==> config.mk <==
export PLATFORM = ihp-sg13g2
export DESIGN_NAME = mul_sched
export DESIGN_NICKNAME = d
export VERILOG_FILES = /design/src/rtl/mul_sched.sv
export SDC_FILE = /design/constraint.sdc
export NUM_CORES = 1
export LEC_CHECK = 0
export ABC_AREA = 1
export BUFFER_PORTS_ARGS = -buffer_cell sg13g2_buf_2
export CAP_MARGIN = 20
export CORE_MARGIN = 24
export CORE_UTILIZATION = 40
export DETAILED_ROUTE_END_ITERATION = 6
export PLACE_DENSITY = 0.6
export SLEW_MARGIN = 5
export SYNTH_ARGS = -nofsm -noshare
export SYNTH_HDL_FRONTEND = slang
export SYNTH_SLANG_ARGS = --single-unit
export TNS_END_PERCENT = 1
==> constraint.sdc <==
create_clock -name clk -period 2.9 [get_ports clk]
set_clock_uncertainty 0.1 [all_clocks]
set_input_delay 0.29 -clock clk [delete_from_list [all_inputs] [get_ports clk]]
set_output_delay 0.29 -clock clk [all_outputs]
set_load 0.02 [all_outputs]
==> src/rtl/mul_sched.sv <==
// Job scheduler for the systolic multiplier: queues {mode, tag} commands, launches
// each job with a one-cycle calc_init, supervises completion/abort/timeout and returns a tagged response.
module mul_sched #(
  parameter int unsigned DEPTH   = 4,
  parameter int unsigned TAG_W   = 4,
  parameter int unsigned TIMEOUT = 65535
) (
  input  logic             clk,
  input  logic             rst,
  input  logic             cmd_valid,
  output logic             cmd_ready,
  input  logic [2:0]       cmd_mode,
  input  logic [TAG_W-1:0] cmd_tag,
  output logic [2:0]       mem_mode,
  output logic             calc_init,
  input  logic             mul_done,
  input  logic             abort,
  output logic             busy,
  output logic             rsp_valid,
  input  logic             rsp_ready,
  output logic [TAG_W-1:0] rsp_tag,
  output logic             rsp_err,
  output logic [15:0]      jobs_done
);

  localparam int unsigned AW = (DEPTH > 1) ? $clog2(DEPTH) : 1;
  localparam int unsigned CW = $clog2(DEPTH + 1);
  localparam int unsigned TW = $clog2(TIMEOUT + 1);

  localparam logic [2:0] S_IDLE   = 3'd0;
  localparam logic [2:0] S_LAUNCH = 3'd1;
  localparam logic [2:0] S_RUN    = 3'd2;
  localparam logic [2:0] S_RESP   = 3'd3;
  localparam logic [2:0] S_GAP    = 3'd4;

  logic [2:0]       mode_mem [DEPTH];
  logic [TAG_W-1:0] tag_mem  [DEPTH];

  logic [AW-1:0]    wr_ptr_q, wr_ptr_d;
  logic [AW-1:0]    rd_ptr_q, rd_ptr_d;
  logic [CW-1:0]    count_q, count_d;
  logic [2:0]       state_q, state_d;
  logic [2:0]       mode_q, mode_d;
  logic [TAG_W-1:0] tag_q, tag_d;
  logic             err_q, err_d;
  logic [TW-1:0]    cnt_q, cnt_d;
  logic [15:0]      jobs_q, jobs_d;

  logic             push;
  logic             pop;
  logic [2:0]       head_mode;
  logic [TAG_W-1:0] head_tag;
  logic             head_legal;

  assign head_mode  = mode_mem[rd_ptr_q];
  assign head_tag   = tag_mem[rd_ptr_q];
  assign head_legal = (head_mode != 3'd0) && (head_mode <= 3'd4);

  assign cmd_ready = (count_q < CW'(DEPTH));
  assign push      = cmd_valid && cmd_ready;
  assign pop       = (state_q == S_IDLE) && (count_q != '0);

  // Every output is decoded from registered state only.
  assign mem_mode  = ((state_q == S_LAUNCH) || (state_q == S_RUN)) ? mode_q : 3'd0;
  assign calc_init = (state_q == S_LAUNCH);
  assign busy      = (state_q != S_IDLE);
  assign rsp_valid = (state_q == S_RESP);
  assign rsp_tag   = tag_q;
  assign rsp_err   = err_q;
  assign jobs_done = jobs_q;

  always_ff @(posedge clk) begin
    if (push) begin
      mode_mem[wr_ptr_q] <= cmd_mode;
      tag_mem[wr_ptr_q]  <= cmd_tag;
    end
  end

  always_comb begin
    wr_ptr_d = push ? wr_ptr_q + AW'(1) : wr_ptr_q;
    rd_ptr_d = pop  ? rd_ptr_q + AW'(1) : rd_ptr_q;
    count_d  = count_q;
    case ({push, pop})
      2'b10:   count_d = count_q + CW'(1);
      2'b01:   count_d = count_q - CW'(1);
      default: count_d = count_q;
    endcase
  end

  always_comb begin
    state_d = state_q;
    mode_d  = mode_q;
    tag_d   = tag_q;
    err_d   = err_q;
    cnt_d   = cnt_q;
    jobs_d  = jobs_q;
    case (state_q)
      S_IDLE: begin
        if (pop) begin
          tag_d = head_tag;
          if (head_legal) begin
            mode_d  = head_mode;
            err_d   = 1'b0;
            cnt_d   = '0;
            state_d = S_LAUNCH;
          end else begin
            err_d   = 1'b1;
            state_d = S_RESP;
          end
        end
      end
      S_LAUNCH: begin
        cnt_d   = cnt_q + TW'(1);
        state_d = S_RUN;
      end
      S_RUN: begin
        // cnt_q counts cycles since LAUNCH, so RESP lands exactly TIMEOUT cycles after it.
        cnt_d = cnt_q + TW'(1);
        if (mul_done) begin
          err_d   = 1'b0;
          state_d = S_RESP;
        end else if (abort || (cnt_q == TW'(TIMEOUT - 1))) begin
          err_d   = 1'b1;
          state_d = S_RESP;
        end
      end
      S_RESP: begin
        if (rsp_ready) begin
          jobs_d  = jobs_q + 16'd1;
          state_d = S_GAP;
        end
      end
      S_GAP:   state_d = S_IDLE;
      default: state_d = S_IDLE;
    endcase
  end

  always_ff @(posedge clk) begin
    if (rst) begin
      wr_ptr_q <= '0;
      rd_ptr_q <= '0;
      count_q  <= '0;
      state_q  <= S_IDLE;
      mode_q   <= '0;
      tag_q    <= '0;
      err_q    <= 1'b0;
      cnt_q    <= '0;
      jobs_q   <= '0;
    end else begin
      wr_ptr_q <= wr_ptr_d;
      rd_ptr_q <= rd_ptr_d;
      count_q  <= count_d;
      state_q  <= state_d;
      mode_q   <= mode_d;
      tag_q    <= tag_d;
      err_q    <= err_d;
      cnt_q    <= cnt_d;
      jobs_q   <= jobs_d;
    end
  end

endmodule

==> flow_summary.toml, run 1 <==
[sta]
drv_fanout = 1
setup_viol = 0
hold_viol = 0
worst_pin_slew_ps = 356.3
fmax_mhz = 523.8
setup_tns_ps = 0
layout_worst_path_cycle_share = 0.6584
finalCriticalPeriod_ps = 1909
grt_setup_unrepaired = "false"
max_slew_margin = 0.8579
drv_slew = 0

[worst_hold_path]
hold_path_class = "in2reg"
worstHoldStart = "rst"
min_path_cells = 2
holdPathEnd = "count_q[1]"

[power_and_ir_drop]
totalPowerFinal_mw = 3.234
seqPwrFrac = 0.571
power.switching_mw = 0.8005
cellPowerDensity_nw_per_um2 = 389.0
vdd_drop_max_uv = 13120
pwr-share-comb = 0.214
power_frac_clock = 0.215
sw_frac_of_total = 0.2475
p_leak_nw = 564.2
internal-power_mw = 2.433

[cts]
cts_resized = 0
insertion_delay_ps = 340
root_buffer = "buf_4"
cts_setup_buffers = 0
htreeDepth = 4
clockBufferDepth = 2
cts_hold_buf = 0
cts_sinks = 80
cts_tree = "done"
numCtsBuffers = 17
path_clk_slew_ps = 30

[global_route]
grt_overflow_total = 0
antenna_found_initial = 0
grt_util_all_layers = 0.05342
grt_pass1_vias = 3305
grt_max_degree = 17
grt_first_pass_wirelength_um = 20100

[worst_setup_path]
cp_num_buf_inv = 2
reg2reg_to = "cnt_q[5]"
max_stage_delay_ps = 230
crit_family = "simple AND/OR/NAND/NOR gates"
arrival_ps = 2020
cp_slowest_cell = "dfrbpq_1"
critPathCaptureType = "flop"
worstSetupPathType = "reg2reg"
worstPathRequired_ps = 3010
path_max_fanout = 8
start_kind = "flop"
crit_chain = "buf_1, nor2b_1, o21ai_1, nand2_1, xnor2_1, nor2_2, nor2_2, buf_1, nor3_1, nor2_1, nor3_1"
r2r_setup_slack_ps = 990
rr_worst_depth = 11

[synth]
netlist_area_sq_um = 6971
ys_seq_elements = 80
synth_top_area_frac = 0.5622
yosys_warnings = 1
ys.flop_type = "dfrbpq_1"
synth_area_leaders = "dfrbpq_1 56%, nand2_1 7.2%, o21ai_1 6.2%, nor2_1 5.5%, nor3_1 4.8%"
avgSynthCellArea_sq_um = 15.49
yosysSeqAreaShare = 0.5622
synth_cells = 450
yosysTopAreaCell = "dfrbpq_1"
ys_types = 28

[outcome]
violations = "fanout limit"
status = "finished with violations"

[layout]
syn2layout_area_growth_pct = 19.26
drive_gt1_frac = 0.1153
final_area_sq_um = 8314
layout_common_cells = "80 x dfrbpq_1, 80 x tiehi, 69 x nand2_1"
antenna_cells = 0
fin_cells = 590
nets = 605
fill_cells = 1052

[route]
drc = 0
wl_per_cell_um = 20.51
num_vias = 3119
drt-metal2-wl_um = 6655
vias_per_cell = 5.286
metal3_length_um = 5365
first_pass_iters = 4
wirelength_um = 12100
drtAntennaViolNets = 0
drt_iter0_markers = 133
metal4_length_um = 81

[floorplan]
tap_cells = 0
pin_count = 41
start_util = 0.4109
die_h_um = 180.0
dieWidth_um = 180.0
rows = 34
coreArea_sq_um = 16960
dieArea_sq_um = 32400

[placed_design]
io_buffers = 40
place_hpwl_um = 9499
dp.cells = 573
place_area_sq_um = 7922
gp_congestion = 0.4908

[run]
drv_cap = 0
[power by group through the flow]
stage | registers [mW] | logic (mW) | clock network (mW)
finish | 1.85 | 0.692 | 0.695
floorplan | 1.85 | 0.498 | 0
CTS | 1.85 | 0.696 | 0.714
global route | 1.86 | 0.793 | 0.761
detailed placement | 1.86 | 0.692 | 0
global placement | 1.86 | 0.687 | 0
[worst max path at each step]
stage / startpoint / endpoint / slack (ps) / depth (start not counted)
after CTS: flop / cnt_q[5] / 980 / 11
after global routing: flop / cnt_q[5] / 780 / 11
after global placement: flop / cnt_q[3] / 1030 / 10
after detailed placement: flop / cnt_q[5] / 1000 / 11
final: flop / cnt_q[5] / 990 / 11
after floorplan: jobs_done[0] / jobs_done[15] / 1380 / 9
[worst reg2reg max path, delay by kind of cell, from the launching register on]
kind | cells | stage delay, ps
simple gates | 7 | 780
flops | 1 | 230
xor+xnor | 1 | 190
buf+inv | 2 | 340
compound gates | 1 | 160
[area by class of cell]
cell class / count / area [sq um] / share of cell area
Clock buffer: 17 / 391.9 / 0.04714
Inverter: 60 / 328.4 / 0.03950
Multi-Input combinational cell: 297 / 2615 / 0.3145
Sequential cell: 80 / 3919 / 0.4714
Tie cell: 80 / 580.6 / 0.06984
Timing Repair Buffer: 56 / 479.0 / 0.05762
[registers in the layout, indices dropped and copies added (netlist names), named ones only]
register and flops:
rsp_tag 4, state_q 3, tag_mem 16, jobs_done 16, count_q 3, cnt_q 16
rsp_err 1, mode_mem 12, wr_ptr_q 2, rd_ptr_q 2, mode_q 3
[cell families after synthesis]
kind of cell / count (synthesis) / share of synthesized area
and+or+nand+nor: 209 / 0.2494
DFF: 80 / 0.5622
AOI/OAI and AO/OA: 81 / 0.1085
other: 1 / 0.001041
buffers and inverters: 72 / 0.06169
xor gates and xnor gates: 2 / 0.004165
muxes: 5 / 0.01301
[synth_stat cells (all sizes together), types with 2 or more instances]
cell type and n:
inv 60, a21oi 25, and3 2, a21o 2, nor3 41, and2 2, dfrbpq 80, nand4 5
buf 12, mux2 5, nor2 56, o21ai 48, xnor2 2, nand2b 7, a22oi 5, nor2b 12
nand3 13, nand2 70
[per-layer routing]
| metal | vias up | global-route usage | part of all wire |
|---|---|---|---|
| Metal1 | 1730 | - | - |
| Metal2 | 1374 | 0.1336 | 0.55 |
| Metal3 | 15 | 0.08533 | 0.44 |
| Metal4 | 0 | 0 | 0.0067 |
| Metal5 | - | 0 | 0 |
[metrics by stage]
stage | hold slack [ps] | util | setup WS, ps
after global routing | 42.48 | 0.4901 | 780.1
after detailed placement | 179.6 | 0.4670 | 1001
after global placement | 175.7 | 0.4670 | 1033
after CTS | 48.47 | 0.4901 | 984.7
after floorplan | 165.7 | - | 1379
final | 48.67 | 0.4901 | 990.7
Note: power is estimated with default switching activity, not from simulation.
==> run 2, diff against run 1 <==
Clock period 2.9 ns to 2 ns, I/O delays scaled along.
==> run 2 against run 1 <==
The flow still finishes with violations (fanout limit). Clock power increased by 44%. Critical path depth is 1 higher. Largest cell class unchanged. Power is 45% higher. Sequential cell count stayed put. Highest routed layer unchanged. Largest power group unchanged. Clock-buffer cell count is the same. Hold slack got worse by 25 ps. First-iteration DRC count is 23% lower.
==> flow_summary.toml, run 2 (synthesis results as in run 1) <==
[layout]
fill_cells = 1005
syn2layout_area_growth_pct = 20.77
layout_common_cells = "80 x dfrbpq_1, 80 x tiehi, 69 x nand2_1"
final_area_sq_um = 8419
drive_gt1_frac = 0.1154
fin_cells = 598
nets = 613
final_core_util = 0.4963
antenna_cells = 0

[sta]
holdWs_ps = 23.37
worst_pin_slew_ps = 301.8
fmax_mhz = 557.7
max_slew_margin = 0.8796
hold_viol = 0
finalCriticalPeriod_ps = 1793
grt_setup_unrepaired = "false"
drv_fanout = 1
layout_worst_path_cycle_share = 0.8965
setup_viol = 0
drv_slew = 0
setup_tns_ps = 0
fin_ws_ps = 207.0

[cts]
clockBufferDepth = 2
path_clk_slew_ps = 30
root_buffer = "buf_4"
htreeDepth = 4
cts_setup_buffers = 0
insertion_delay_ps = 330
cts_sinks = 80
cts_tree = "done"
numCtsBuffers = 17

[route]
num_vias = 3161
wirelength_um = 11990
vias_per_cell = 5.286
drc = 0
first_pass_iters = 4
wl_per_cell_um = 20.05
drt_iter0_markers = 103
drtAntennaViolNets = 0

[floorplan]
start_util = 0.4109
dieWidth_um = 180.0
pin_count = 41
rows = 34
die_h_um = 180.0
dieArea_sq_um = 32400
coreArea_sq_um = 16960
tap_cells = 0

[global_route]
grt_first_pass_wirelength_um = 19450
antenna_found_initial = 0
grt_util_all_layers = 0.05117
grt_max_degree = 17
grt_pass1_vias = 3226
grt_overflow_total = 0

[placed_design]
place_hpwl_um = 9469
place_ws_ps = 222.9
dp.cells = 576
place_area_sq_um = 7945
io_buffers = 40
gp_congestion = 0.4938

[worst_setup_path]
worstSetupPathType = "reg2reg"
path_max_fanout = 8
arrival_ps = 1900
start_kind = "flop"
critPathCaptureType = "flop"
worstPathRequired_ps = 2110

[power_and_ir_drop]
p_leak_nw = 568.6
cellPowerDensity_nw_per_um2 = 556.4
vdd_drop_max_uv = 6641
totalPowerFinal_mw = 4.684

[outcome]
violations = "fanout limit"
status = "finished with violations"

[run]
drv_cap = 0

[worst_hold_path]
hold_path_class = "in2reg"
==> run 2: changes by cell type in the layout (fill, tap and decap cells not counted) <==
cell,change
buf_1,+2
buf_2,+1
dlygate4sd3_1,+5
==> run 2: worst paths after layout <==
path	end	from	slack, ps	cells past startpoint
setup / recovery	cnt_q[9]	flop	210	12
hold / removal	mode_mem[1][0]	cmd_mode[0]	20	3
setup reg to reg	cnt_q[9]	flop	210	12
hold reg to reg	tag_mem[2][0]	tag_mem[2][0]	190	2
==> run 2: what timing repair did <==
action                    in CTS  in global routing
hold endpoints to repair      12                  0
gates resized for setup        0                  0
hold buffers                   5                  0
==> run 2: routing by layer <==
layer	routed length, um	track usage
Metal2	6549	0.1262
Metal3	5303	0.08260
Metal4	135	0.0006776
Metal5	0	0
==> run 2: final cells by class <==
cell class,instances,area [sq um],share of cell area
Clock buffer,17,391.9,0.04655
Timing Repair Buffer,64,584.2,0.06940
Multi-Input combinational cell,297,2615,0.3106
Sequential cell,80,3919,0.4655
Tie cell,80,580.6,0.06897
Inverter,60,328.4,0.03901
==> run 2: where the power goes <==
group / internal [mW] / switching (mW)
logic: 0.369 / 0.640
registers: 2.57 / 0.108
clock network: 0.602 / 0.399
==> run 2: worst max-delay path: stages, from the launching register on <==
cell,delay [ps]
dfrbpq_1,200
buf_1,140
a21oi_1,100
o21ai_1,70
o21ai_1,70
nand2_1,120
xnor2_1,160
nor2_2,160
nor2_2,90
buf_1,150
nor3_1,150
o21ai_1,90
nor2b_1,60
